$ cat config.mk
export PLATFORM = ihp-sg13g2
export DESIGN_NAME = register_file
export DESIGN_NICKNAME = d
export VERILOG_FILES = /design/src/rtl/register_file.sv
export SDC_FILE = /design/constraint.sdc
export NUM_CORES = 2
export LEC_CHECK = 0
export ABC_AREA = 1
export BUFFER_PORTS_ARGS = -buffer_cell sg13g2_buf_2
export CORE_ASPECT_RATIO = 1.25
export CORE_UTILIZATION = 57
export CTS_CLUSTER_DIAMETER = 80
export DETAILED_ROUTE_END_ITERATION = 8
export GPL_TIMING_DRIVEN = 0
export PLACE_DENSITY = 0.83
export SLEW_MARGIN = 30
export SYNTH_ARGS = -nofsm -noshare
export SYNTH_HDL_FRONTEND = slang
export SYNTH_SLANG_ARGS = --single-unit
$ cat constraint.sdc
create_clock -name clk -period 17.8 [get_ports clk]
set_clock_uncertainty 0.15 [all_clocks]
set_input_delay 1.78 -clock clk [delete_from_list [all_inputs] [get_ports clk]]
set_output_delay 1.78 -clock clk [all_outputs]
set_load 0.05 [all_outputs]
$ cat src/rtl/register_file.sv
// 31-entry, two-read/one-write integer register file with x0 hardwired to zero,
// write-first bypass on both read ports, and a count of committed writes.
module register_file #(
  parameter int n = 32
) (
  input  logic         clk,
  input  logic         rst,
  input  logic [n-1:0] writeback,
  input  logic         wb_enable,
  input  logic [4:0]   rd_addr,
  input  logic [4:0]   rs1_addr,
  input  logic [4:0]   rs2_addr,
  output logic [n-1:0] rs1_data,
  output logic [n-1:0] rs2_data,
  output logic [31:0]  wb_count
);

  logic [n-1:0] regs_q [1:31];
  logic [n-1:0] regs_d [1:31];
  logic [31:0]  wb_count_q;
  logic [31:0]  wb_count_d;
  logic         commit;

  assign commit = wb_enable && (rd_addr != 5'd0);

  always_comb begin
    regs_d     = regs_q;
    wb_count_d = wb_count_q;
    for (int unsigned i = 1; i < 32; i++) begin
      if (commit && (rd_addr == 5'(i))) begin
        regs_d[i] = writeback;
      end
    end
    if (commit) begin
      wb_count_d = wb_count_q + 32'd1;
    end
  end

  always_ff @(posedge clk or posedge rst) begin
    if (rst) begin
      for (int unsigned i = 1; i < 32; i++) begin
        regs_q[i] <= '0;
      end
      wb_count_q <= '0;
    end else begin
      regs_q     <= regs_d;
      wb_count_q <= wb_count_d;
    end
  end

  // Bypass is deliberately independent of rst so reads see pending writeback.
  always_comb begin
    rs1_data = '0;
    rs2_data = '0;
    for (int unsigned i = 1; i < 32; i++) begin
      if (rs1_addr == 5'(i)) begin
        rs1_data = regs_q[i];
      end
      if (rs2_addr == 5'(i)) begin
        rs2_data = regs_q[i];
      end
    end
    if (commit && (rs1_addr == rd_addr)) begin
      rs1_data = writeback;
    end
    if (commit && (rs2_addr == rd_addr)) begin
      rs2_data = writeback;
    end
  end

  assign wb_count = wb_count_q;

endmodule

$ cat ihp-sg13g2_excerpts/config.mk
# Excerpt of ihp-sg13g2/config.mk
# The design's config.mk overrides what is set with ?=.
export DONT_USE_CELLS += \
sg13g2_lgcp_1 \
sg13g2_sighold \
sg13g2_slgcp_1 \
sg13g2_dfrbp_2
export CORE_MARGIN ?= 17.5
export PLACE_DENSITY ?= 0.65
export MIN_ROUTING_LAYER    ?= Metal2
export MAX_ROUTING_LAYER    ?= Metal5
$ cat ihp-sg13g2_excerpts/tech.lef
# Excerpt of ihp-sg13g2/lef/sg13g2_tech.lef
LAYER Metal2
  TYPE ROUTING ;
  DIRECTION VERTICAL ;
  PITCH 0.48 ;
  WIDTH 0.20 ;
END Metal2
LAYER Metal3
  TYPE ROUTING ;
  DIRECTION HORIZONTAL ;
  PITCH 0.42 ;
  WIDTH 0.20 ;
END Metal3
LAYER Metal4
  TYPE ROUTING ;
  DIRECTION VERTICAL ;
  PITCH 0.48 ;
  WIDTH 0.20 ;
END Metal4
LAYER Metal5
  TYPE ROUTING ;
  DIRECTION HORIZONTAL ;
  PITCH 0.42 ;
  WIDTH 0.20 ;
END Metal5
# Excerpt of ihp-sg13g2/lef/sg13g2_stdcell.lef
SITE CoreSite
  CLASS CORE ;
  SIZE 0.48 BY 3.78 ;
END CoreSite
$ cat ihp-sg13g2_excerpts/setRC.tcl
# Excerpt of ihp-sg13g2/setRC.tcl
# kohm/um and pF/um, for estimates until the routed wires are extracted.
set_layer_rc -layer Metal2 -resistance 2.53519E-03 -capacitance 1.69121E-04
set_layer_rc -layer Metal3 -resistance 1.54329E-03 -capacitance 1.82832E-04
set_layer_rc -layer Metal4 -resistance 6.31424E-04 -capacitance 1.66454E-04
set_layer_rc -layer Metal5 -resistance 6.84051E-04 -capacitance 8.57431E-05
set_wire_rc -signal -resistance 2.07259E-03 -capacitance 1.73072E-04
set_wire_rc -clock -resistance 2.48603E-03 -capacitance 1.44812E-04
$ cat ihp-sg13g2_excerpts/cells.lib
/* An excerpt, not the whole library; the values are those that the flow read. It holds, for a
   selection of cell families, the type with the most instances after synthesis. It also covers part
   of the worst setup path after synthesis. Some of that path's arcs have their delay table, with
   only the index points near the path's slews and loads. Of an arc's conditions, only those that
   set its delay on the path are kept. Other cells, attributes and tables are omitted. */
/* ihp-sg13g2/lib/sg13g2_stdcell_typ_1p20V_25C.lib */
library (sg13g2_stdcell_typ_1p20V_25C) {
  delay_model : table_lookup;
  capacitive_load_unit (1,pf);
  leakage_power_unit : "1pW";
  time_unit : "1ns";
  voltage_unit : "1V";
  nom_temperature : 25;
  nom_voltage : 1.2;
  operating_conditions (sg13g2_stdcell_typ_1p20V_25C) {
    process : 1;
    temperature : 25;
    voltage : 1.2;
  }
  lu_table_template (TIMING_DELAY_7x7ds1) {
    variable_1 : input_net_transition;
    variable_2 : total_output_net_capacitance;
  }
  cell (sg13g2_buf_8) {
    area : 23.5872;
    pin (X) {
      direction : "output";
      function : "A";
      max_capacitance : 2.4;
      timing () {
        related_pin : "A";
        timing_sense : positive_unate;
        timing_type : combinational;
        cell_rise (TIMING_DELAY_7x7ds1) {
          index_1 ("0.0186, 0.0966");
          index_2 ("0.001, 0.1872, 0.312");
          values ( \
            "0.0558704, 0.128711, 0.172578", \
            "0.0936785, 0.167695, 0.211413" \
          );
        }
      }
    }
    pin (A) {
      direction : "input";
      capacitance : 0.00856578;
    }
  }
  cell (sg13g2_dfrbpq_1) {
    area : 48.9888;
    cell_leakage_power : 510.516;
    pin (Q) {
      direction : "output";
      function : "IQ";
      max_capacitance : 0.3;
    }
    pin (CLK) {
      direction : "input";
      capacitance : 0.00276968;
    }
    pin (D) {
      direction : "input";
      capacitance : 0.00141962;
    }
    pin (RESET_B) {
      direction : "input";
      capacitance : 0.00508666;
    }
    ff (IQ,IQN) {
      clear : "RESET_B'";
      clocked_on : "CLK";
      next_state : "D";
    }
  }
  cell (sg13g2_inv_1) {
    area : 5.4432;
    cell_leakage_power : 63.0032;
    pin (Y) {
      direction : "output";
      function : "!(A)";
      max_capacitance : 0.3;
    }
    pin (A) {
      direction : "input";
      capacitance : 0.00286745;
    }
  }
  cell (sg13g2_inv_4) {
    area : 10.8864;
    pin (Y) {
      direction : "output";
      function : "!(A)";
      max_capacitance : 1.2;
      timing () {
        related_pin : "A";
        timing_sense : negative_unate;
        timing_type : combinational;
        cell_rise (TIMING_DELAY_7x7ds1) {
          index_1 ("0.0186, 0.0966");
          index_2 ("0.001, 0.0936");
          values ( \
            "0.01671, 0.0844096", \
            "0.031066, 0.126824" \
          );
        }
      }
    }
    pin (A) {
      direction : "input";
      capacitance : 0.0112211;
    }
  }
  cell (sg13g2_nand2_1) {
    area : 7.2576;
    cell_leakage_power : 81.2456;
    pin (Y) {
      direction : "output";
      function : "!(A*B)";
      max_capacitance : 0.3;
      timing () {
        related_pin : "A";
        timing_sense : negative_unate;
        timing_type : combinational;
        cell_rise (TIMING_DELAY_7x7ds1) {
          index_1 ("0.0186, 0.0966");
          index_2 ("0.001, 0.0234, 0.039");
          values ( \
            "0.022718, 0.0868603, 0.130096", \
            "0.0437056, 0.129513, 0.174291" \
          );
        }
      }
    }
    pin (A) {
      direction : "input";
      capacitance : 0.00288593;
    }
    pin (B) {
      direction : "input";
      capacitance : 0.00297812;
    }
  }
  cell (sg13g2_nor2_1) {
    area : 7.2576;
    cell_leakage_power : 82.9235;
    pin (Y) {
      direction : "output";
      function : "!(A+B)";
      max_capacitance : 0.3;
    }
    pin (A) {
      direction : "input";
      capacitance : 0.00304068;
    }
    pin (B) {
      direction : "input";
      capacitance : 0.00291906;
    }
  }
  cell (sg13g2_nor3_2) {
    area : 16.3296;
    pin (Y) {
      direction : "output";
      function : "!(A+B+C)";
      max_capacitance : 0.6;
      timing () {
        related_pin : "B";
        timing_sense : negative_unate;
        timing_type : combinational;
        cell_fall (TIMING_DELAY_7x7ds1) {
          index_1 ("0.0186, 0.0966, 0.174");
          index_2 ("0.001, 0.0468, 0.078");
          values ( \
            "0.0259962, 0.0790378, 0.113762", \
            "0.0530125, 0.125909, 0.163097", \
            "0.0680966, 0.161696, 0.204908" \
          );
        }
      }
    }
    pin (A) {
      direction : "input";
      capacitance : 0.00575969;
    }
    pin (B) {
      direction : "input";
      capacitance : 0.0057518;
    }
    pin (C) {
      direction : "input";
      capacitance : 0.00557185;
    }
  }
  cell (sg13g2_o21ai_1) {
    area : 9.072;
    cell_leakage_power : 126.64;
    pin (Y) {
      direction : "output";
      function : "!((A1+A2)*B1)";
      max_capacitance : 0.3;
      timing () {
        related_pin : "B1";
        timing_sense : negative_unate;
        timing_type : combinational;
        when : "(!A1 * A2)";
        cell_rise (TIMING_DELAY_7x7ds1) {
          index_1 ("0.0186, 0.0966");
          index_2 ("0.001, 0.0234");
          values ( \
            "0.0262113, 0.103863", \
            "0.049992, 0.147256" \
          );
        }
      }
    }
    pin (A1) {
      direction : "input";
      capacitance : 0.00337155;
    }
    pin (A2) {
      direction : "input";
      capacitance : 0.0033406;
    }
    pin (B1) {
      direction : "input";
      capacitance : 0.00320963;
    }
  }
}
# Cells and area after synthesis, for the excerpt's cell types
# synth_cells_by_type
cell	count	total_area_um2
nand2_1	2483	18020.6
o21ai_1	1178	10686.8
nor2_1	1088	7896.3
dfrbpq_1	1024	50164.5
inv_1	447	2433.1
buf_8	247	5826.0
nor3_2	54	881.8
inv_4	11	119.8
types not in the excerpt (22)	1572	16785.1
total	8104	112814.0

# Worst setup path after synthesis, arc by arc
# No wires, ideal clock.
# synth_path_start
path_type	input port to output port
port_arrival_ns	1.7800
# synth_path_arcs
cell	pins	edge_in_out	input_transition_ns	fanout	output_load_pF	arc_delay_ns	t_out_ns
buf_8	A->X	fall->fall	0.0000	6	0.0356	0.0663	1.8463
inv_4	A->Y	fall->rise	0.0282	2	0.0087	0.0244	1.8707
nand2_2	A->Y	rise->fall	0.0184	1	0.0084	0.0440	1.9147
buf_8	A->X	fall->fall	0.0380	9	0.0529	0.0906	2.0053
buf_16	A->X	fall->fall	0.0357	10	0.0323	0.0768	2.0821
nor3_1	C->Y	fall->rise	0.0226	1	0.0039	0.0819	2.1641
buf_4	A->X	rise->rise	0.0892	6	0.0234	0.1271	2.2911
buf_8	A->X	rise->rise	0.0429	10	0.0301	0.0791	2.3702
nand2_1	A->Y	rise->fall	0.0295	1	0.0031	0.0425	2.4127
o21ai_1	B1->Y	fall->rise	0.0334	1	0.0030	0.0380	2.4506
nor2_1	B->Y	rise->fall	0.0677	1	0.0028	0.0409	2.4915
nand2_1	A->Y	fall->rise	0.0296	1	0.0058	0.0399	2.5314
nor3_2	B->Y	rise->fall	0.0387	1	0.0028	0.0353	2.5668
nor2b_1	A->Y	fall->rise	0.0252	1	0.0500	0.3245	2.8913
# synth_path_end
arrival_time_ns	2.8913
required_ns	15.8700
setup_slack_ns	12.9787

==> qor.yml <==
run_status:
  outcome: "finished with violations"
  violations: "design-rule violations, max-fanout violations"
drt:
  wl_per_cell_um: 63.6
  wirelength_mm: 585
  drc: 287
  final_antenna_net_count: 0
  first_iter_violations: 20200
  vias: 81500
  firstDrtPassIters: 9
  avgViaCountPerCell: 8.87
grt:
  track_usage: 0.314
  antenna_found_initial: 6
  grt_max_degree: 17
  grt_pass1_wl_mm: 735
  grt_pass1_vias: 66000
  grt_overflow: 0
die:
  pin_count: 146
  tap_cells: 0
  die_area_um2: 230000
  num_rows: 131
  die_w_um: 433
  die_y_um: 532
  initial_core_util: 0.573
  design.core.area_um2: 197000
finish:
  final_util: 0.651
  area_growth_pct: 13.6
  layout.nets: 9213
  stdcell_area_um2: 128000
  drive_gt1_frac: 0.123
synth:
  synthDistinctLibCells: 30
  synth_top_area_frac: 0.445
  yosys.area.top_type: "dfrbpq_1"
  synthCells: 8104
  avgSynthCellArea_um2: 13.9
  syn_area_um2: 113000
  yosys_warnings: 1
  ys_ff_latch: 1024
  yosysMostFrequentCell: "nand2_1"
  synthTopCellsByCount: "2483 x nand2_1, 1178 x o21ai_1, 1088 x nor2_1"
  synth-main-ff-cell: "dfrbpq_1"
  syn_nets: 8154
  synth.area.top_cells: "dfrbpq_1 44%, nand2_1 16%, o21ai_1 9.5%, nor2_1 7.0%, buf_8 5.2%"
  yosysSeqAreaShare: 0.445
clocking:
  clk_path_buf_depth: 4
  cts.sinks: 1024
  cts_tree: "built"
  clkSlewWorstSetupHoldPaths_ps: 20
  cts_hold_buf: 0
  cts_made_buffers: 182
  cts_resized: 0
  postCtsSetupRepairBufs: 0
  clockRootBuffer: "buf_16"
  htreeDepth: 5
  clock_latency_ps: 460
worst_setup_path:
  critPathArrivalTime_ps: 5290
  crit_path_start: "rs2_addr[0]"
  rr_endpoint: "wb_count[29]"
  critPathKind: "in -> out"
  end_kind: "output pin"
  crit_path_start_kind: "input port"
  cp_max_fo: 8
  critPathRequiredTime_ps: 15870
  r2r_cells: 9
  reg2reg_slack_ps: 16330
  reg2reg_from: "wb_count[20]"
placed_design:
  postPlaceCellArea_um2: 119000
  io_buffers: 132
  dp_hpwl_mm: 457
  gp_congestion: 0.786
power_and_ir_drop:
  cellPowerDensity_nw_per_um2: 56.3
  p_total_uw: 7220
  ir_worst_vdd_mv: 2.75
  p_leak_uw: 5.25
min_path:
  holdPathStages: 2
  worstHoldEndpoint: "regs_q[690]"
  hp-class: "reg -> reg"
  min_from: "regs_q[690]"
sta:
  hold_viol_final: 0
  slew_violations: 0
  rsz0062_at_grt: "false"
  max_slew_margin: 0.611
  setup_violations: 0
  tns_ps: 0
  drv_fanout: 3
  fmaxAchievable_mhz: 139
  worst_slew_pin_slew_ps: 976
  fin_crit_sh: 0.405
  min_period_ps: 7220
job:
  maxCapViolations: 0
-- registers in the layout, indices dropped and copies added (netlist names) --
name and count:
wb_count 32, regs_q 992
-- through the flow --
step                std cells  setup WS (ps)  hold WS, ps
floorplan                8104           7070          117
global placement         8236           2980          125
detailed placement       8979          11020          130
CTS                      9183          11040          138
global route             9189          10940          147
finish                   9191          10580          138
-- metal layers --
metal / track usage / vias up / wire length, um
Metal1: - / 28700 / -
Metal2: 0.540 / 35600 / 167000
Metal3: 0.418 / 10600 / 187000
Metal4: 0.282 / 6674 / 165000
Metal5: 0.0521 / - / 65500
-- cell families (layout without fill, tap and decap cells) --
logic type	Yosys count	after routing	synth area share
xor gates and xnor gates	29	29	0.00373
other	0	8	0
AOI/OAI and AO/OA	1266	1266	0.103
and+or+nand+nor	4671	4671	0.327
DFF	1024	1024	0.445
buffers and inverters	1114	2193	0.122
-- worst max-delay path by stage --
| stage | endpoint | slack, ps | cells past startpoint |
|---|---|---|---|
| after floorplan | regs_q[0] | 7070 | 1 |
| after global placement | regs_q[648] | 2980 | 2 |
| after detailed placement | rs2_data[6] | 11020 | 18 |
| after CTS | rs2_data[31] | 11040 | 17 |
| after global routing | rs2_data[31] | 10940 | 17 |
| final | rs2_data[30] | 10580 | 17 |
-- placed cells by master (no fill, tap or decap), types with 5 or more instances in the layout --
cell type,n
nand3_1,273
inv_2,11
inv_1,450
nor2_2,80
buf_16,211
buf_4,196
inv_4,11
xor2_1,14
buf_8,251
o21ai_1,1178
xnor2_1,15
nand4_1,78
a21oi_1,40
dfrbpq_1,1024
antennanp,8
nand2_2,43
a22oi_1,47
buf_2,218
nor2_1,1088
nor3_1,190
nor2b_2,47
nand2_1,2483
inv_8,5
nand2b_1,6
nor2b_1,325
buf_1,840
nor3_2,54
-- cell type report --
cell class,count,area [um^2]
Fill cell,9717,68600
Sequential cell,1024,50200
Multi-Input combinational cell,5966,48800
Buffer,648,11200
Clock buffer,193,8670
Timing Repair Buffer,875,6590
Inverter,466,2670
Clock inverter,11,72.6
Antenna cell,8,43.5
-- power breakdown --
group | internal [uW] | total [uW] | switching, uW
Combinational | 289 | 884 | 594
Sequential | 3670 | 3980 | 310
Clock | 1560 | 2360 | 790
-- critical path: stages --
cell and delay, ps:
buf_16 60, nor2_2 90, nand2_1 80, buf_8 100
buf_1 320, nor2_2 410, buf_8 190, buf_1 520
buf_8 240, buf_1 590, a22oi_1 210, nand2_1 80
nor2_1 40, nand2_1 50, nor2b_2 40, nor2b_2 120
buf_2 180
(Power assumes the default switching activity.)
